Note: the PDK is modified. The flow below ran on IHP SG13G2 with a modified .lib file, in which the cells' delays, pin capacitances and power were randomly rescaled. The results are therefore not those of the original IHP SG13G2. The other PDK files (.lef, .gds, wire RC) are unchanged.

$ cat src/rtl/waterfall_pkg.sv
// rtl/waterfall_pkg.sv - shared constants and types for the waterfall framebuffer writer
//
// Purpose: default geometry of the 320x240 8-bit framebuffer, frame size
//          and the writer state encoding.
// Ports:   none (package).
package waterfall_pkg;

  localparam int WIDTH_DEF  = 320;
  localparam int HEIGHT_DEF = 240;
  localparam int FRAME_SIZE = WIDTH_DEF * HEIGHT_DEF;

  // CLEAR only exists in builds with WATERFALL_CLEAR_EN; RUN is terminal.
  typedef enum logic {
    CLEAR = 1'b0,
    RUN   = 1'b1
  } wf_state_e;

endpackage

$ cat src/rtl/waterfall_writer_if.sv
// rtl/waterfall_writer_if.sv - sample stream, display request and RAM port bundle
//
// Purpose: groups the writer's handshake and bus signals.
// Signals: s_data/s_valid/s_ready   sample stream into the writer
//          disp_req/disp_addr       display reader claim on the RAM port
//          ram_addr/ram_wdata/ram_we  single RAM port
//          scroll_row/line_done/busy  status back to the display side
// Modports: master = sample source / display side, slave = writer.
interface waterfall_writer_if #(
  parameter int ADDR_W = 17,
  parameter int DATA_W = 8
);

  logic [DATA_W-1:0] s_data;
  logic              s_valid;
  logic              s_ready;
  logic              disp_req;
  logic [ADDR_W-1:0] disp_addr;
  logic [ADDR_W-1:0] ram_addr;
  logic [DATA_W-1:0] ram_wdata;
  logic              ram_we;
  logic [7:0]        scroll_row;
  logic              line_done;
  logic              busy;

  modport master (
    output s_data, s_valid, disp_req, disp_addr,
    input  s_ready, ram_addr, ram_wdata, ram_we, scroll_row, line_done, busy
  );

  modport slave (
    input  s_data, s_valid, disp_req, disp_addr,
    output s_ready, ram_addr, ram_wdata, ram_we, scroll_row, line_done, busy
  );

endinterface

$ cat src/rtl/waterfall_addr_gen.sv
// rtl/waterfall_addr_gen.sv - column/row/base counters for the circular line buffer
//
// Purpose: tracks the current write column and row; base follows row*WIDTH
//          by accumulation so no multiplier is needed.
// Ports:   clk, reset_n   clock, asynchronous active-low reset
//          accept         a sample is written this cycle
//          wr_addr        base + col
//          scroll_row     oldest complete row (equals the row now being written)
//          line_done      one-cycle pulse after the last pixel of a line
module waterfall_addr_gen #(
  parameter int WIDTH  = 320,
  parameter int HEIGHT = 240,
  parameter int ADDR_W = 17
) (
  input  logic              clk,
  input  logic              reset_n,
  input  logic              accept,
  output logic [ADDR_W-1:0] wr_addr,
  output logic [7:0]        scroll_row,
  output logic              line_done
);

  localparam int COL_W = $clog2(WIDTH);

  logic [COL_W-1:0]  col_q;
  logic [7:0]        row_q;
  logic [ADDR_W-1:0] base_q;
  logic              last_col;
  logic              last_row;
  logic [7:0]        next_row;

  assign last_col = (col_q == COL_W'(WIDTH - 1));
  assign last_row = (row_q == 8'(HEIGHT - 1));
  assign next_row = last_row ? 8'd0 : row_q + 8'd1;

  always_ff @(posedge clk or negedge reset_n) begin
    if (!reset_n) begin
      col_q     <= '0;
      row_q     <= '0;
      base_q    <= '0;
      line_done <= 1'b0;
    end else begin
      line_done <= accept & last_col;
      if (accept) begin
        if (last_col) begin
          col_q  <= '0;
          row_q  <= next_row;
          base_q <= last_row ? '0 : base_q + ADDR_W'(WIDTH);
        end else begin
          col_q <= col_q + COL_W'(1);
        end
      end
    end
  end

  assign wr_addr = base_q + ADDR_W'(col_q);

  // The row being written is always the oldest one, so the display's raster
  // start and the write row share one register.
  assign scroll_row = row_q;

endmodule

$ cat src/rtl/waterfall_writer.sv
// rtl/waterfall_writer.sv - waterfall line writer and RAM port arbiter
//
// Purpose: writes WIDTH-sample lines into a circular framebuffer, gives the
//          display reader priority on the single RAM port and publishes the
//          oldest row for scrolling.
// Ports:   clk       system clock
//          reset_n   asynchronous active-low reset
//          bus       waterfall_writer_if.slave (stream, display request,
//                    RAM port, scroll_row, line_done, busy)
// Build option: WATERFALL_CLEAR_EN adds a post-reset zero-fill of the whole
//          frame (CLEAR state); without it the writer starts in RUN and
//          busy is tied low.
module waterfall_writer
  import waterfall_pkg::*;
#(
  parameter int WIDTH  = WIDTH_DEF,
  parameter int HEIGHT = HEIGHT_DEF,
  parameter int ADDR_W = 17,
  parameter int DATA_W = 8
) (
  input  logic                clk,
  input  logic                reset_n,
  waterfall_writer_if.slave   bus
);

  localparam int FRAME = WIDTH * HEIGHT;

  logic              is_run;
  logic              is_clear;
  logic [ADDR_W-1:0] clr_addr;
  logic [ADDR_W-1:0] wr_addr;
  logic              accept;

`ifdef WATERFALL_CLEAR_EN
  wf_state_e         state_q;
  wf_state_e         state_d;
  logic [ADDR_W-1:0] clr_addr_q;

  always_ff @(posedge clk or negedge reset_n) begin
    if (!reset_n) begin
      state_q    <= CLEAR;
      clr_addr_q <= '0;
    end else begin
      state_q <= state_d;
      // The fill pointer only advances on cycles the display leaves the port free.
      if (state_q == CLEAR && !bus.disp_req) begin
        clr_addr_q <= clr_addr_q + ADDR_W'(1);
      end
    end
  end

  always_comb begin
    state_d = state_q;
    if (state_q == CLEAR && !bus.disp_req && clr_addr_q == ADDR_W'(FRAME - 1)) begin
      state_d = RUN;
    end
  end

  assign is_run   = (state_q == RUN);
  assign is_clear = (state_q == CLEAR);
  assign clr_addr = clr_addr_q;
`else
  assign is_run   = 1'b1;
  assign is_clear = 1'b0;
  assign clr_addr = '0;
`endif

  assign accept = is_run & bus.s_valid & ~bus.disp_req;

  waterfall_addr_gen #(
    .WIDTH  (WIDTH),
    .HEIGHT (HEIGHT),
    .ADDR_W (ADDR_W)
  ) u_addr_gen (
    .clk        (clk),
    .reset_n    (reset_n),
    .accept     (accept),
    .wr_addr    (wr_addr),
    .scroll_row (bus.scroll_row),
    .line_done  (bus.line_done)
  );

  // Display address goes straight to the RAM; its read latency comes only
  // from the RAM's own output register.
  assign bus.ram_addr  = bus.disp_req ? bus.disp_addr : (is_clear ? clr_addr : wr_addr);
  assign bus.ram_wdata = is_run ? bus.s_data : '0;
  assign bus.ram_we    = ~bus.disp_req & (is_clear | (is_run & bus.s_valid));
  assign bus.s_ready   = is_run & ~bus.disp_req;
  assign bus.busy      = is_clear;

endmodule

$ cat src/flat_wrapper.sv
// flat-port wrapper written by rule: the top's interface ports become plain ports
module waterfall_writer_flat import waterfall_pkg::*;
#(
  parameter int WIDTH  = WIDTH_DEF,
  parameter int HEIGHT = HEIGHT_DEF,
  parameter int ADDR_W = 17,
  parameter int DATA_W = 8
)
  (clk, reset_n, bus_s_data, bus_s_valid, bus_disp_req, bus_disp_addr, bus_s_ready, bus_ram_addr, bus_ram_wdata, bus_ram_we, bus_scroll_row, bus_line_done, bus_busy);
  waterfall_writer_if #(.ADDR_W(ADDR_W), .DATA_W(DATA_W)) bus_i ();
  input  logic clk;
  input  logic reset_n;
  input wire logic [$bits(bus_i.s_data)-1:0] bus_s_data;
  input wire logic [$bits(bus_i.s_valid)-1:0] bus_s_valid;
  input wire logic [$bits(bus_i.disp_req)-1:0] bus_disp_req;
  input wire logic [$bits(bus_i.disp_addr)-1:0] bus_disp_addr;
  output wire logic [$bits(bus_i.s_ready)-1:0] bus_s_ready;
  output wire logic [$bits(bus_i.ram_addr)-1:0] bus_ram_addr;
  output wire logic [$bits(bus_i.ram_wdata)-1:0] bus_ram_wdata;
  output wire logic [$bits(bus_i.ram_we)-1:0] bus_ram_we;
  output wire logic [$bits(bus_i.scroll_row)-1:0] bus_scroll_row;
  output wire logic [$bits(bus_i.line_done)-1:0] bus_line_done;
  output wire logic [$bits(bus_i.busy)-1:0] bus_busy;
  assign bus_i.s_data = bus_s_data;
  assign bus_i.s_valid = bus_s_valid;
  assign bus_i.disp_req = bus_disp_req;
  assign bus_i.disp_addr = bus_disp_addr;
  assign bus_s_ready = bus_i.s_ready;
  assign bus_ram_addr = bus_i.ram_addr;
  assign bus_ram_wdata = bus_i.ram_wdata;
  assign bus_ram_we = bus_i.ram_we;
  assign bus_scroll_row = bus_i.scroll_row;
  assign bus_line_done = bus_i.line_done;
  assign bus_busy = bus_i.busy;
  waterfall_writer #(.WIDTH(WIDTH), .HEIGHT(HEIGHT), .ADDR_W(ADDR_W), .DATA_W(DATA_W)) u_core (.clk(clk), .reset_n(reset_n), .bus(bus_i));
endmodule
$ cat config.mk
export PLATFORM = ihp-sg13g2
export DESIGN_NAME = waterfall_writer_flat
export DESIGN_NICKNAME = d
export VERILOG_FILES = /design/src/rtl/waterfall_pkg.sv /design/src/rtl/waterfall_writer_if.sv /design/src/rtl/waterfall_addr_gen.sv /design/src/rtl/waterfall_writer.sv /design/src/flat_wrapper.sv
export SDC_FILE = /design/constraint.sdc
export NUM_CORES = 1
export LEC_CHECK = 0
export BUFFER_PORTS_ARGS = -buffer_cell sg13g2_buf_2
export CORE_ASPECT_RATIO = 0.9
export CORE_UTILIZATION = 30
export CTS_BUF_LIST = sg13g2_buf_8 sg13g2_buf_16
export DETAILED_ROUTE_END_ITERATION = 8
export GPL_ROUTABILITY_DRIVEN = 0
export HOLD_SLACK_MARGIN = 0.03
export LIB_FILES = /design/modified/sg13g2_stdcell_typ_1p20V_25C.lib
export PLACE_DENSITY = 0.59
export SLEW_MARGIN = 20
export SYNTH_ARGS = -nofsm -noshare
export SYNTH_HDL_FRONTEND = slang
export SYNTH_HIERARCHICAL = 1
export SYNTH_SLANG_ARGS = --single-unit
$ cat constraint.sdc
create_clock -name clk -period 1.6 [get_ports clk]
set_clock_uncertainty 0.2 [all_clocks]
set_input_delay 0.08 -clock clk [delete_from_list [all_inputs] [get_ports clk]]
set_output_delay 0.08 -clock clk [all_outputs]
set_load 0.01 [all_outputs]
$ cat ihp-sg13g2_excerpts/config.mk
# From ihp-sg13g2/config.mk (excerpt)
# A value set with ?= is a default, which the design's own settings replace.
export DONT_USE_CELLS += \
sg13g2_lgcp_1 \
sg13g2_sighold \
sg13g2_slgcp_1 \
sg13g2_dfrbp_2
export IO_PLACER_V ?= Metal2
export IO_PLACER_H ?= Metal3
export CORE_MARGIN ?= 17.5
export PLACE_DENSITY ?= 0.65
export MIN_ROUTING_LAYER    ?= Metal2
export MAX_ROUTING_LAYER    ?= Metal5
$ cat ihp-sg13g2_excerpts/tech.lef
# From ihp-sg13g2/lef/sg13g2_tech.lef (excerpt)
LAYER Metal1
  TYPE ROUTING ;
  DIRECTION HORIZONTAL ;
  PITCH 0.42 ;
  WIDTH 0.16 ;
END Metal1
LAYER Metal2
  TYPE ROUTING ;
  DIRECTION VERTICAL ;
  PITCH 0.48 ;
  WIDTH 0.20 ;
END Metal2
LAYER Metal3
  TYPE ROUTING ;
  DIRECTION HORIZONTAL ;
  PITCH 0.42 ;
  WIDTH 0.20 ;
END Metal3
LAYER Metal4
  TYPE ROUTING ;
  DIRECTION VERTICAL ;
  PITCH 0.48 ;
  WIDTH 0.20 ;
END Metal4
LAYER Metal5
  TYPE ROUTING ;
  DIRECTION HORIZONTAL ;
  PITCH 0.42 ;
  WIDTH 0.20 ;
END Metal5
# From ihp-sg13g2/lef/sg13g2_stdcell.lef (excerpt)
SITE CoreSite
  CLASS CORE ;
  SIZE 0.48 BY 3.78 ;
END CoreSite
$ cat ihp-sg13g2_excerpts/setRC.tcl
# From ihp-sg13g2/setRC.tcl (excerpt)
# kohm/um and pF/um, for estimates until the routed wires are extracted.
set_layer_rc -layer Metal2 -resistance 2.53519E-03 -capacitance 1.69121E-04
set_layer_rc -layer Metal3 -resistance 1.54329E-03 -capacitance 1.82832E-04
set_layer_rc -layer Metal4 -resistance 6.31424E-04 -capacitance 1.66454E-04
set_layer_rc -layer Metal5 -resistance 6.84051E-04 -capacitance 8.57431E-05
set_wire_rc -signal -resistance 2.07259E-03 -capacitance 1.73072E-04
set_wire_rc -clock -resistance 2.48603E-03 -capacitance 1.44812E-04
$ cat ihp-sg13g2_excerpts/modified/cells.lib
/* modified .lib: these are not the original PDK's values */
/* An excerpt, not the whole library; the values are the modified ones that the flow read. Cells:
   for some kinds of gate, the type with the most instances after synthesis of run 1. It also covers
   part of the worst setup path after synthesis of run 1. Some of that path's arcs have their delay
   table, with only the index points near the path's slews and loads. Of an arc's conditions, only
   those that set its delay on the path are kept. Further tables are examples, with their first few
   index points only. Everything else is left out. */
/* /design/modified/sg13g2_stdcell_typ_1p20V_25C.lib (modified) */
library (sg13g2_stdcell_typ_1p20V_25C) {
  delay_model : table_lookup;
  capacitive_load_unit (1,pf);
  leakage_power_unit : "1pW";
  time_unit : "1ns";
  voltage_unit : "1V";
  nom_voltage : 1.2;
  power_lut_template (POWER_7x7ds1) {
    variable_1 : input_transition_time;
    variable_2 : total_output_net_capacitance;
  }
  lu_table_template (TIMING_DELAY_7x7ds1) {
    variable_1 : input_net_transition;
    variable_2 : total_output_net_capacitance;
  }
  power_lut_template (passive_POWER_7x1ds1) {
    variable_1 : input_transition_time;
  }
  cell (sg13g2_a21o_1) {
    area : 12.7008;
    cell_leakage_power : 218.448;
    pin (X) {
      direction : "output";
      function : "((A1*A2)+B1)";
      timing () {
        related_pin : "A1";
        timing_sense : positive_unate;
        timing_type : combinational;
        cell_rise (TIMING_DELAY_7x7ds1) {
          index_1 ("0.0186, 0.0966, 0.174");
          index_2 ("0.001, 0.0234");
          values ( \
            "0.0751149, 0.140858", \
            "0.108478, 0.174337", \
            "0.132122, 0.199026" \
          );
        }
      }
    }
    pin (A1) {
      direction : "input";
      capacitance : 0.00214689;
    }
    pin (A2) {
      direction : "input";
      capacitance : 0.0022178;
    }
    pin (B1) {
      direction : "input";
      capacitance : 0.00207899;
    }
  }
  cell (sg13g2_and2_1) {
    area : 9.072;
    cell_leakage_power : 192.654;
    pin (X) {
      direction : "output";
      function : "(A*B)";
    }
    pin (A) {
      direction : "input";
      capacitance : 0.00239001;
    }
    pin (B) {
      direction : "input";
      capacitance : 0.00238395;
    }
  }
  cell (sg13g2_and4_1) {
    area : 14.5152;
    pin (X) {
      direction : "output";
      function : "(A*B*C*D)";
      timing () {
        related_pin : "D";
        timing_sense : positive_unate;
        timing_type : combinational;
        cell_rise (TIMING_DELAY_7x7ds1) {
          index_1 ("0.174, 0.3294");
          index_2 ("0.001, 0.0234");
          values ( \
            "0.176858, 0.256077", \
            "0.206525, 0.288291" \
          );
        }
      }
    }
    pin (A) {
      direction : "input";
      capacitance : 0.00222758;
    }
    pin (B) {
      direction : "input";
      capacitance : 0.00234604;
    }
    pin (C) {
      direction : "input";
      capacitance : 0.00234172;
    }
    pin (D) {
      direction : "input";
      capacitance : 0.0023492;
    }
  }
  cell (sg13g2_buf_1) {
    area : 7.2576;
    cell_leakage_power : 104.801;
    pin (X) {
      direction : "output";
      function : "A";
    }
    pin (A) {
      direction : "input";
      capacitance : 0.00242183;
    }
  }
  cell (sg13g2_buf_4) {
    area : 14.5152;
    pin (X) {
      direction : "output";
      function : "A";
      timing () {
        related_pin : "A";
        timing_sense : positive_unate;
        timing_type : combinational;
        cell_fall (TIMING_DELAY_7x7ds1) {
          index_1 ("0.0186, 0.0966");
          index_2 ("0.001, 0.0936");
          values ( \
            "0.0455846, 0.0924516", \
            "0.0728869, 0.12049" \
          );
        }
      }
    }
    pin (A) {
      direction : "input";
      capacitance : 0.0039613;
    }
  }
  cell (sg13g2_buf_8) {
    area : 23.5872;
    pin (X) {
      direction : "output";
      function : "A";
      timing () {
        related_pin : "A";
        timing_sense : positive_unate;
        timing_type : combinational;
        cell_fall (TIMING_DELAY_7x7ds1) {
          index_1 ("0.0186, 0.0966");
          index_2 ("0.001, 0.1872, 0.312");
          values ( \
            "0.0460198, 0.0938663, 0.11994", \
            "0.0731445, 0.121874, 0.147992" \
          );
        }
      }
    }
    pin (A) {
      direction : "input";
      capacitance : 0.00916538;
    }
  }
  cell (sg13g2_dfrbpq_1) {
    area : 48.9888;
    cell_leakage_power : 546.252;
    pin (Q) {
      direction : "output";
      function : "IQ";
      timing () {
        related_pin : "CLK";
        timing_sense : non_unate;
        timing_type : rising_edge;
        cell_rise (TIMING_DELAY_7x7ds1) {
          index_1 ("0.0186, 0.0966");
          index_2 ("0.001, 0.0234, 0.039");
          values ( \
            "0.0937872, 0.132934, 0.158923", \
            "0.11633, 0.155821, 0.18188" \
          );
        }
      }
    }
    pin (CLK) {
      direction : "input";
      capacitance : 0.00229883;
      internal_power () {
        rise_power (passive_POWER_7x1ds1) {
          index_1 ("0.0186, 0.0966, 0.174");
          values ( \
            "0.00916884, 0.00884821, 0.00887013" \
          );
        }
      }
    }
    pin (D) {
      direction : "input";
      capacitance : 0.00117828;
    }
    pin (RESET_B) {
      direction : "input";
      capacitance : 0.00422193;
    }
    ff (IQ,IQN) {
      clear : "RESET_B'";
      clocked_on : "CLK";
      next_state : "D";
    }
  }
  cell (sg13g2_inv_1) {
    area : 5.4432;
    cell_leakage_power : 59.853;
    pin (Y) {
      direction : "output";
      function : "!(A)";
      timing () {
        related_pin : "A";
        timing_sense : negative_unate;
        timing_type : combinational;
        cell_rise (TIMING_DELAY_7x7ds1) {
          index_1 ("0.0186, 0.0966");
          index_2 ("0.001, 0.0234");
          values ( \
            "0.0117219, 0.0483912", \
            "0.022705, 0.072606" \
          );
        }
      }
    }
    pin (A) {
      direction : "input";
      capacitance : 0.00266673;
    }
  }
  cell (sg13g2_mux2_1) {
    area : 18.144;
    cell_leakage_power : 283.29;
    pin (X) {
      direction : "output";
      function : "(!S*A0)+(S*A1)";
      timing () {
        related_pin : "S";
        timing_sense : negative_unate;
        timing_type : combinational;
        when : "(A0 * !A1)";
        cell_fall (TIMING_DELAY_7x7ds1) {
          index_1 ("0.0186, 0.0966");
          index_2 ("0.001, 0.0234");
          values ( \
            "0.101183, 0.149419", \
            "0.125554, 0.173738" \
          );
        }
      }
      internal_power () {
        related_pin : "S";
        rise_power (POWER_7x7ds1) {
          index_1 ("0.0186, 0.0966, 0.174");
          index_2 ("0.001, 0.0234");
          values ( \
            "0.00880447, 0.00917365", \
            "0.00871587, 0.00906633", \
            "0.0086856, 0.00896739" \
          );
        }
      }
    }
    pin (A0) {
      direction : "input";
      capacitance : 0.00275274;
    }
    pin (A1) {
      direction : "input";
      capacitance : 0.00285576;
    }
    pin (S) {
      direction : "input";
      capacitance : 0.00499981;
    }
  }
  cell (sg13g2_nand2_1) {
    area : 7.2576;
    cell_leakage_power : 124.306;
    pin (Y) {
      direction : "output";
      function : "!(A*B)";
    }
    pin (A) {
      direction : "input";
      capacitance : 0.00239532;
    }
    pin (B) {
      direction : "input";
      capacitance : 0.00247184;
    }
  }
  cell (sg13g2_nand4_1) {
    area : 10.8864;
    pin (Y) {
      direction : "output";
      function : "!(A*B*C*D)";
      timing () {
        related_pin : "A";
        timing_sense : negative_unate;
        timing_type : combinational;
        cell_fall (TIMING_DELAY_7x7ds1) {
          index_1 ("0.0186, 0.0966");
          index_2 ("0.001, 0.0234");
          values ( \
            "0.0319996, 0.132278", \
            "0.0466389, 0.150921" \
          );
        }
      }
    }
    pin (A) {
      direction : "input";
      capacitance : 0.00238295;
    }
    pin (B) {
      direction : "input";
      capacitance : 0.00249858;
    }
    pin (C) {
      direction : "input";
      capacitance : 0.00251413;
    }
    pin (D) {
      direction : "input";
      capacitance : 0.00248945;
    }
  }
  cell (sg13g2_nor2b_1) {
    area : 9.072;
    pin (Y) {
      direction : "output";
      function : "!(A+!B_N)";
      timing () {
        related_pin : "A";
        timing_sense : negative_unate;
        timing_type : combinational;
        cell_rise (TIMING_DELAY_7x7ds1) {
          index_1 ("0.0186, 0.0966");
          index_2 ("0.001, 0.0234");
          values ( \
            "0.0342623, 0.163045", \
            "0.0565065, 0.197259" \
          );
        }
      }
    }
    pin (A) {
      direction : "input";
      capacitance : 0.00228031;
    }
    pin (B_N) {
      direction : "input";
      capacitance : 0.00176743;
    }
  }
  cell (sg13g2_nor3_2) {
    area : 16.3296;
    pin (Y) {
      direction : "output";
      function : "!(A+B+C)";
      timing () {
        related_pin : "A";
        timing_sense : negative_unate;
        timing_type : combinational;
        cell_rise (TIMING_DELAY_7x7ds1) {
          index_1 ("0.0186, 0.0966");
          index_2 ("0.001, 0.0468, 0.078");
          values ( \
            "0.0677258, 0.266278, 0.399474", \
            "0.0920437, 0.292815, 0.426493" \
          );
        }
      }
    }
    pin (A) {
      direction : "input";
      capacitance : 0.00449256;
    }
    pin (B) {
      direction : "input";
      capacitance : 0.0044864;
    }
    pin (C) {
      direction : "input";
      capacitance : 0.00434604;
    }
  }
  cell (sg13g2_nor4_2) {
    area : 21.7728;
    cell_leakage_power : 319.256;
    pin (Y) {
      direction : "output";
      function : "!(A+B+C+D)";
    }
    pin (A) {
      direction : "input";
      capacitance : 0.00449193;
    }
    pin (B) {
      direction : "input";
      capacitance : 0.00445938;
    }
    pin (C) {
      direction : "input";
      capacitance : 0.00442421;
    }
    pin (D) {
      direction : "input";
      capacitance : 0.0043165;
    }
  }
  cell (sg13g2_o21ai_1) {
    area : 9.072;
    cell_leakage_power : 165.898;
    pin (Y) {
      direction : "output";
      function : "!((A1+A2)*B1)";
      timing () {
        related_pin : "A1";
        timing_sense : negative_unate;
        timing_type : combinational;
        cell_rise (TIMING_DELAY_7x7ds1) {
          index_1 ("0.0186, 0.0966, 0.174");
          index_2 ("0.001, 0.0234");
          values ( \
            "0.0461206, 0.154303", \
            "0.0657903, 0.176662", \
            "0.07858, 0.195798" \
          );
        }
      }
    }
    pin (A1) {
      direction : "input";
      capacitance : 0.00252866;
    }
    pin (A2) {
      direction : "input";
      capacitance : 0.00250545;
    }
    pin (B1) {
      direction : "input";
      capacitance : 0.00240722;
    }
  }
  cell (sg13g2_or3_1) {
    area : 12.7008;
    cell_leakage_power : 190.2;
    pin (X) {
      direction : "output";
      function : "(A+B+C)";
      timing () {
        related_pin : "A";
        timing_sense : positive_unate;
        timing_type : combinational;
        cell_rise (TIMING_DELAY_7x7ds1) {
          index_1 ("0.0186, 0.0966");
          index_2 ("0.001, 0.0234");
          values ( \
            "0.0542274, 0.111045", \
            "0.0885713, 0.145721" \
          );
        }
      }
    }
    pin (A) {
      direction : "input";
      capacitance : 0.00225698;
    }
    pin (B) {
      direction : "input";
      capacitance : 0.00219904;
    }
    pin (C) {
      direction : "input";
      capacitance : 0.00209068;
    }
  }
  cell (sg13g2_tielo) {
    area : 7.2576;
    cell_leakage_power : 79.8302;
    pin (L_LO) {
      direction : "output";
      function : "0";
    }
  }
  cell (sg13g2_xnor2_1) {
    area : 14.5152;
    cell_leakage_power : 358.371;
    pin (Y) {
      direction : "output";
      function : "!(A^B)";
      timing () {
        related_pin : "A";
        timing_sense : non_unate;
        timing_type : combinational;
        cell_rise (TIMING_DELAY_7x7ds1) {
          index_1 ("0.0186, 0.0966, 0.174");
          index_2 ("0.001, 0.0234");
          values ( \
            "0.0397092, 0.136083", \
            "0.0598146, 0.159566", \
            "0.0723045, 0.179848" \
          );
        }
      }
      internal_power () {
        related_pin : "B";
        rise_power (POWER_7x7ds1) {
          index_1 ("0.0186, 0.0966");
          index_2 ("0.001, 0.0234, 0.039");
          values ( \
            "0.0070001, 0.00697101, 0.00681219", \
            "0.00670337, 0.00684211, 0.00680839" \
          );
        }
      }
    }
    pin (A) {
      direction : "input";
      capacitance : 0.00505961;
    }
    pin (B) {
      direction : "input";
      capacitance : 0.00457948;
    }
  }
}
(results with the modified .lib)
Word level (Yosys, flattened, before mapping)
Index checks and enable logic that the tools add are counted.

word-level totals
  input port bits = 29
  logic and storage cells = 18
  register bits after elaboration = 35
  output and inout bits = 37

cells by class
  multiplexer cells = 4
  add/sub/neg operators = 4
  bitwise logic cells = 3
  reductions and logical operators = 1
  eq/ne operators = 2

operators with widths
  cell                     count
  $mux W17                 2
  $add A17 B9 Y17          1
  $add A17 B9 Y17 const B  1
  $add A9 B1 Y9 const B    1
  $eq A9 B9 Y1 const B     1
  $mux W9                  1
  $add A8 B1 Y8 const B    1
  $eq A8 B8 Y1 const B     1
  $mux W8                  1
  $and A1 B1 Y1            2
  $reduce_and A2 Y1        1
  $not A1 Y1               1

Longest topological paths before layout
Gate-level depths: netlist of run 1.

  depth after elaboration = 3
  mapped depth = 10
  gate-level depth less buffers = 6

Hierarchy
The synthesis of run 1 kept the hierarchy.

modules (own cells, without submodules)
  module              area an instance (sq um)  times used  cells an instance  seq. area each (sq um)
  waterfall_addr_gen  3104.4                    1           179                1420.7
  waterfall_writer    502.6                     1           31                 0.0

Least setup slack after synthesis of run 1
OpenSTA, ideal clock, no wires.

  kind = in2reg
  from = input port bus_disp_req
  to = register u_core.u_addr_gen.row_q[7], in the netlist u_core/u_addr_gen/scroll_row[7]
  stages = 10
  setup time = 0.071 ns
  buffers on the path = 5
  arrival = 0.963 ns
  data required time = 1.329 ns
  setup slack = 0.366 ns
  cell sequence = buf_16 buf_16 nor2b_1 and4_1 buf_2 nand4_1 buf_4 buf_8 nor3_2 mux2_1

on the way
  longest elaborated chain between the ends = 3

ends and longest elaborated chain
  what                                RTL line                  source
  from (decl)                         flat_wrapper.sv:15        input wire logic [$bits(bus_i.disp_req)-1:0] bus_disp_req;
  $not A1 Y1                          -
  $and A1 B1 Y1                       -
  named net bus_ram_we                flat_wrapper.sv:20        output wire logic [$bits(bus_i.ram_we)-1:0] bus_ram_we;
  $reduce_and A2 Y1 (no source line)  -
  to (signal assigned)                waterfall_addr_gen.sv:47  row_q <= next_row;
  to (decl)                           waterfall_addr_gen.sv:26  logic [7:0] row_q;

The timed path passes the listed nets, and every way through them passes these cells.
A chain may end at the register's enable or synchronous reset.

Worst setup path in the final report of run 1
  from = input port bus_s_valid
  to = register u_core.u_addr_gen.base_q[8]

on the way
  longest elaborated chain between the ends = 2

ends and longest elaborated chain
  what                                RTL line                  source
  from (decl)                         flat_wrapper.sv:14        input wire logic [$bits(bus_i.s_valid)-1:0] bus_s_valid;
  $and A1 B1 Y1                       waterfall_writer.sv:68    assign accept = is_run & bus.s_valid & ~bus.disp_req;
  $reduce_and A2 Y1 (no source line)  -
  to (signal assigned)                waterfall_addr_gen.sv:48  base_q <= last_row ? '0 : base_q + ADDR_W'(WIDTH);
  to (decl)                           waterfall_addr_gen.sv:27  logic [ADDR_W-1:0] base_q;

Every way passes these cells.

The excerpt's cells in the synthesized netlist of run 1
cells by type
  cell type                      count  area (sq um)
  dfrbpq_1                       29     1420.7
  buf_1                          18     130.6
  xnor2_1                        16     232.2
  nand2_1                        13     94.3
  mux2_1                         11     199.6
  a21o_1                         11     139.7
  o21ai_1                        10     90.7
  nand4_1                        8      87.1
  inv_1                          8      43.5
  nor4_2                         7      152.4
  nor2b_1                        5      45.4
  or3_1                          4      50.8
  and2_1                         4      36.3
  nor3_2                         2      32.7
  buf_4                          2      29.0
  buf_8                          1      23.6
  and4_1                         1      14.5
  tielo                          1      7.3
  types not in the excerpt (14)  59     776.6
  total                          210    3607.0

Slew, load and delay along the worst setup path after synthesis of run 1
OpenSTA, ideal clock, no wires.

start of the path
  kind = in2reg
  input arrival = 0.0800 ns

arcs
  cell type  timing arc  edges         input transition (ns)  load capacitance (pF)  arc delay (ns)
  buf_16     A to X      fall to fall  0.0000                 0.0624                 0.0476
  buf_16     A to X      fall to fall  0.0197                 0.0445                 0.0521
  nor2b_1    A to Y      fall to rise  0.0177                 0.0222                 0.1560
  and4_1     D to X      rise to rise  0.1923                 0.0028                 0.1869
  buf_2      A to X      rise to rise  0.0375                 0.0171                 0.0656
  nand4_1    A to Y      rise to fall  0.0342                 0.0038                 0.0475
  buf_4      A to X      fall to fall  0.0469                 0.0220                 0.0661
  buf_8      A to X      fall to fall  0.0237                 0.0398                 0.0578
  nor3_2     A to Y      fall to rise  0.0223                 0.0050                 0.0864
  mux2_1     S to X      rise to fall  0.0678                 0.0012                 0.1170

at the end point
  arrival = 0.9630 ns
  data required time = 1.3289 ns
  setup slack = 0.3658 ns

(results with the modified .lib)
==> results of run 1 <==
## routing by layer
metal / part of all wire / wire length, um / track usage / up-vias
Metal2: 0.52 / 3680 / 0.106 / 759
Metal3: 0.48 / 3410 / 0.0789 / 4
Metal4: 0.00085 / 6 / 0 / 0
Metal5: 0 / 0 / 0 / -
Metal1: - / - / - / 914
## sequential cells by signal (all words and copies together) (netlist names)
| name | cells |
|---|---|
| u_core/u_addr_gen/base_q | 11 |
| u_core/u_addr_gen/col_q | 9 |
| u_core/u_addr_gen/scroll_row | 8 |
| u_core/u_addr_gen/line_done | 1 |
## worst max-delay path, cell delays in order
cell and delay (ns):
dlygate4sd3_1 0.25, buf_2 0.05, nor2b_1 0.12, and4_1 0.24, nand4_1 0.13, inv_1 0.08
buf_1 0.10, nand3_1 0.04, nand3_1 0.02, dlygate4sd3_1 0.26
## Yosys cell counts (all sizes together)
master,number
a21o,11
a21oi,6
a221oi,1
and2,4
and3,3
and4,1
buf,25
dfrbpq,29
inv,8
mux2,20
nand2,13
nand2b,1
nand3,11
nand4,8
nor2,5
nor2b,5
nor3,7
nor4,9
o21ai,10
or2,1
or3,4
or4,3
tielo,1
xnor2,16
xor2,8
## how the worst max path moves through the flow
stage	start	to	slack [ns]	depth (start not counted)
after floorplan	bus_disp_req	u_core/u_addr_gen/scroll_row[7]	0.37	10
after global placement	bus_disp_req	u_core/u_addr_gen/base_q[13]	0.28	8
after detailed placement	bus_disp_req	u_core/u_addr_gen/base_q[13]	0.24	8
after CTS	bus_s_valid	u_core/u_addr_gen/base_q[8]	0.11	10
after global routing	bus_s_valid	u_core/u_addr_gen/base_q[8]	0.02	10
final	bus_s_valid	u_core/u_addr_gen/base_q[8]	0.09	10
## cell type report
cell class                      count  area [um2]  area share
Multi-Input combinational cell    147        1840       0.392
Sequential cell                    29        1420       0.302
Timing Repair Buffer               99        1160       0.247
Clock buffer                        9         212      0.0451
Inverter                            8        43.5     0.00926
Clock inverter                      3        16.3     0.00347
Tie cell                            1        7.26     0.00154
## through the flow
stage               total power [mW]  utilization  hold slack, ns  std cells  area (um2)
floorplan                       1.06            -         -0.0618        210        3610
global placement                1.10        0.326         -0.0400        245        3840
detailed placement              1.10        0.326         -0.0400        245        3840
CTS                             1.81        0.400          0.0338        296        4700
global route                    1.88        0.400          0.0495        296        4700
finish                          1.81        0.400          0.0315        296        4700
## power by group through the flow
stage,clock network [mW],registers (mW),logic (mW)
final,0.579,0.914,0.322
after global routing,0.608,0.924,0.349
after CTS,0.582,0.912,0.321
after detailed placement,0,0.923,0.179
after global placement,0,0.925,0.179
after floorplan,0,0.911,0.147
## cells by family (layout without fill, tap and decap cells)
group | Yosys count | in the layout | synth area share
compound gates | 28 | 28 | 0.0830
xor+xnor | 24 | 24 | 0.0966
buf+inv | 33 | 119 | 0.0931
flops | 29 | 29 | 0.394
mux | 20 | 20 | 0.105
other cells | 1 | 1 | 0.00201
simple gates | 75 | 75 | 0.226
==> flow_metrics.env, run 1 <==
export IMPL_run_status="complete, no violations"
export IMPL_worstHoldEndpoint="u_core/u_addr_gen/base_q[16]"
export IMPL_hold_start="u_core/u_addr_gen/base_q[16]"
export IMPL_boundaryPins=66
export IMPL_r2r_end="u_core/u_addr_gen/base_q[8]"
export IMPL_chipHeight_um=139
export IMPL_routed_wl_mm=7.09
export IMPL_crit_arrival_ns=1.36
export IMPL_criticalPathCategory="input pin to register"
export IMPL_grt_pass1_vias=1855
export IMPL_finalSetupViolations=0
export IMPL_endpoint_kind="register"
export IMPL_internal_power_mw=1.46
export IMPL_cts_htree_levels=3
export IMPL_antenna_found_initial=0
export IMPL_hold_buffers=39
export IMPL_synth_top_cell_area_share=0.394
export IMPL_grt_total_usage=0.0457
export IMPL_dpl_hpwl_mm=4.79
export IMPL_syn_area_um2=3610
export IMPL_clkTransAtPathRegs_ns=0.02
export IMPL_drtIter0Drc=52
export IMPL_ys_seq_elements=29
export IMPL_dieArea_um2=20900
export IMPL_nets=324
export IMPL_drv_fanout=0
export IMPL_worstHoldPathType="register to register"
export IMPL_irDropWorstVdd_mv=7.19
export IMPL_fmax_mhz=660
export IMPL_cts_buffer_depth=2
export IMPL_yosysUniqueCellTypes=32
export IMPL_clkPwrFrac=0.319
export IMPL_syn_avg_cell_area_um2=17.2
export IMPL_hold_depth=1
export IMPL_postCtsSetupRepairBufs=0
export IMPL_post_cts_resized=0
export IMPL_seq_power_share=0.504
export IMPL_reg2reg_depth=7
export IMPL_synth_area_leader_cell="dfrbpq_1"
export IMPL_drc=0
export IMPL_cts_tree="built"
export IMPL_fillCellCount=743
export IMPL_required_ns=1.45
export IMPL_area_growth_pct=30.4
export IMPL_rows=27
export IMPL_final_hold_violation_count=0
export IMPL_vias_per_cell=5.67
export IMPL_rsz0062_at_grt="no"
export IMPL_yosysSeqAreaShare=0.394
export IMPL_detail_route_antenna_nets=0
export IMPL_drt_pass1_iter_count=4
export IMPL_design_core_area_um2=11800
export IMPL_tap_cell_count=0
export IMPL_switchingPower_uw=351
export IMPL_start_kind="input pin"
export IMPL_switching_share=0.193
export IMPL_yosys_top_cells_area="dfrbpq_1 39%, xnor2_1 6.4%, mux2_1 5.5%"
export IMPL_die_x_um=151
export IMPL_fin_crit_sh=0.947
export IMPL_postSynthCellCount=210
export IMPL_yosys_warnings=5
export IMPL_start_util=0.307
export IMPL_clkLatencyLatePin_ns=0.12
export IMPL_fin_ws_ns=0.0850
export IMPL_pre_cts_slack_ns=0.236
export IMPL_leakagePower_nw=632
export IMPL_grt_max_degree=9
export IMPL_tightest_slew_ns=0.344
export IMPL_fin_crit_ns=1.51
export IMPL_layout_common_cells="48 x buf_2, 39 x dlygate4sd3_1, 29 x dfrbpq_1"
export IMPL_grt_first_pass_wirelength_mm=11.1
export IMPL_slew_headroom=0.863
export IMPL_syn_nets=239
export IMPL_wl_per_cell_um=23.9
export IMPL_n_antenna_cell=0
export IMPL_drive_gt1_frac=0.253
export IMPL_cts_buffers=9
export IMPL_cp_max_fo=6
export IMPL_portBuffers=48
export IMPL_pwr_density_cell_nw_per_um2=386
export IMPL_root_buffer="buf_8"
export IMPL_maxCapViolCount=0
export IMPL_reg2reg_from="u_core/u_addr_gen/col_q[0]"
export IMPL_final_common_cell="buf_2"
export IMPL_cts_sinks=29
export IMPL_r2r_slack_ns=0.35
export IMPL_slew_viol_final=0
export IMPL_fin_setup_tns_ns=0
export IMPL_share_comb_of_total_power=0.177
export IMPL_num_vias=1677
export IMPL_grt_ovfl_total=0
Power figures use the tool's default switching activity.
==> inputs of run 2 (changes only) <==
==> constraint.sdc (replaced) <==
create_clock -name clk -period 1.6 [get_ports clk]
set_clock_uncertainty 0.2 [all_clocks]
set_input_delay 0.4 -clock clk [delete_from_list [all_inputs] [get_ports clk]]
set_output_delay 0.4 -clock clk [all_outputs]
set_load 0.01 [all_outputs]
(results with the modified .lib)
==> run 2 against run 1 <==
Net effect: cell area decreased by 2.9%; non-clock buffer count down 7; critical path depth is 3 lower; largest power group unchanged; total power fell by 2.2%; critical endpoint is now bus_ram_addr[16].
==> flow_metrics.env, run 2 (synthesis gave the netlist of run 1 again) <==
export IMPL_final_common_cell="buf_2"
export IMPL_largest_reg_flops=11
export IMPL_grt_ovfl_total=0
export IMPL_leakagePower_nw=643
export IMPL_drc=0
export IMPL_pwr_density_cell_nw_per_um2=388
export IMPL_portBuffers=48
export IMPL_rows=27
export IMPL_vias_per_cell=5.94
export IMPL_maxCapViolCount=0
export IMPL_drive_gt1_frac=0.280
export IMPL_fin_crit_sh=0.941
export IMPL_r2r_slack_ns=0.40
export IMPL_grt_pass1_vias=1806
export IMPL_cts_htree_levels=3
export IMPL_drt_pass1_iter_count=4
export IMPL_num_vias=1716
export IMPL_start_kind="register"
export IMPL_crit_arrival_ns=0.90
export IMPL_startpoint="u_core/u_addr_gen/base_q[6]"
export IMPL_final_hold_violation_count=0
export IMPL_cp_max_fo=8
export IMPL_tightest_slew_ns=0.289
export IMPL_root_buffer="buf_8"
export IMPL_area_growth_pct=26.7
export IMPL_clkLatencyLatePin_ns=0.12
export IMPL_finalPower_mw=1.77
export IMPL_required_ns=1.00
export IMPL_design_core_area_um2=11800
export IMPL_routed_wl_mm=6.90
export IMPL_fin_crit_ns=1.50
export IMPL_grt_total_usage=0.0464
export IMPL_use_metal3=0.0778
export IMPL_dieArea_um2=20900
export IMPL_cp_buffers_inverters=2
export IMPL_grt_first_pass_wirelength_mm=11.1
export IMPL_drtIter0Drc=70
export IMPL_wl_per_cell_um=23.9
export IMPL_cts_tree="built"
export IMPL_tap_cell_count=0
export IMPL_cts_buffers=9
export IMPL_boundaryPins=66
export IMPL_dpl_hpwl_mm=5.01
export IMPL_crit_path_frequent_cell="buf_2"
export IMPL_cp_slowest_cell="dfrbpq_1"
export IMPL_critPathTopFamily="simple AND/OR/NAND/NOR gates"
export IMPL_hold_slack_ns=0.0273
export IMPL_n_antenna_cell=0
export IMPL_fin_setup_tns_ns=0
export IMPL_top_usage_layer="Metal2"
export IMPL_irDropWorstVdd_mv=3.46
export IMPL_slew_headroom=0.885
export IMPL_path_cells="and2_2 -> a221oi_1 -> buf_2 -> nor4_2 -> xor2_1 -> mux2_2 -> buf_2"
export IMPL_finalSetupViolations=0
export IMPL_top_register="u_core/u_addr_gen/base_q"
export IMPL_nets=317
export IMPL_criticalPathCategory="register to primary output"
export IMPL_use_metal4=0
export IMPL_cts_buffer_depth=2
export IMPL_drv_fanout=0
export IMPL_cts_sinks=29
export IMPL_max_stage_delay_ns=0.14
export IMPL_worstHoldPathType="register to register"
export IMPL_chipHeight_um=139
export IMPL_die_x_um=151
export IMPL_rsz0062_at_grt="no"
export IMPL_slew_viol_final=0
export IMPL_clkTransAtPathRegs_ns=0.02
export IMPL_endpoint_kind="primary output"
export IMPL_layout_common_cells="50 x buf_2, 29 x dfrbpq_1, 26 x dlygate4sd3_1"
export IMPL_start_util=0.307
export IMPL_detail_route_antenna_nets=0
export IMPL_antenna_found_initial=0
export IMPL_grt_max_degree=9
export IMPL_hold_start="u_core/u_addr_gen/base_q[6]"
export IMPL_run_status="complete, no violations"
export IMPL_fmax_mhz=664
export IMPL_fillCellCount=747
export IMPL_reg2reg_from="u_core/u_addr_gen/col_q[8]"
export IMPL_grtUsagemetal2=0.111
run 2: cell types whose count changed in the layout (fill, tap and decap cells not counted), sizes merged:
| cell | before | now |
|---|---|---|
| buf | 69 | 75 |
| dlygate4sd3 | 39 | 26 |
run 2: metrics by stage:
step | instances | area, um2 | util | worst slack (ns)
2_1_floorplan | 210 | 3610 | - | 0.0458
6_report | 289 | 4570 | 0.389 | 0.0951
3_5_place_dp | 251 | 3880 | 0.330 | 0.132
5_1_grt | 289 | 4570 | 0.389 | 0.0130
3_3_place_gp | 251 | 3880 | 0.330 | 0.161
4_1_cts | 289 | 4540 | 0.386 | 0.0240
run 2: power by group:
group / switching, mW / internal (mW)
sequential: 0.0335 / 0.876
combinational: 0.0951 / 0.200
clock: 0.205 / 0.364
run 2: layout make-up:
type                            count  area (um2)  share of cell area
Inverter                            8        43.5             0.00953
Timing Repair Buffer               92         994               0.218
Multi-Input combinational cell    147        1870               0.410
Tie cell                            1        7.26             0.00159
Clock inverter                      3        16.3             0.00357
Sequential cell                    29        1420               0.311
Clock buffer                        9         212              0.0465
run 2: path summary, 6_finish.rpt:
path | cells past startpoint | to
min reg2reg | 2 | u_core/u_addr_gen/base_q[6]
max | 7 | bus_ram_addr[16]
min | 2 | u_core/u_addr_gen/base_q[6]
min in group asynchronous | 1 | u_core/u_addr_gen/scroll_row[7]
max reg2reg | 7 | u_core/u_addr_gen/scroll_row[3]
max in group asynchronous | 3 | u_core/u_addr_gen/col_q[8]
run 2: tightest hold or removal path, cell delays in order (launching register included):
cell and delay (ns):
dfrbpq_1 0.13, inv_1 0.04, o21ai_1 0.04
run 2: timing repair:
item | in CTS | in global routing
hold buffers | 26 | 0
endpoints found under the setup margin | 0 | 5
endpoints found under the hold margin | 18 | 0
resized for setup | 0 | 5
setup buffers | 0 | 0
run 2: per-layer routing:
metal,wire (um),part of all wire
Metal5,0,0
Metal4,130,0.019
Metal3,3400,0.49
Metal2,3370,0.49
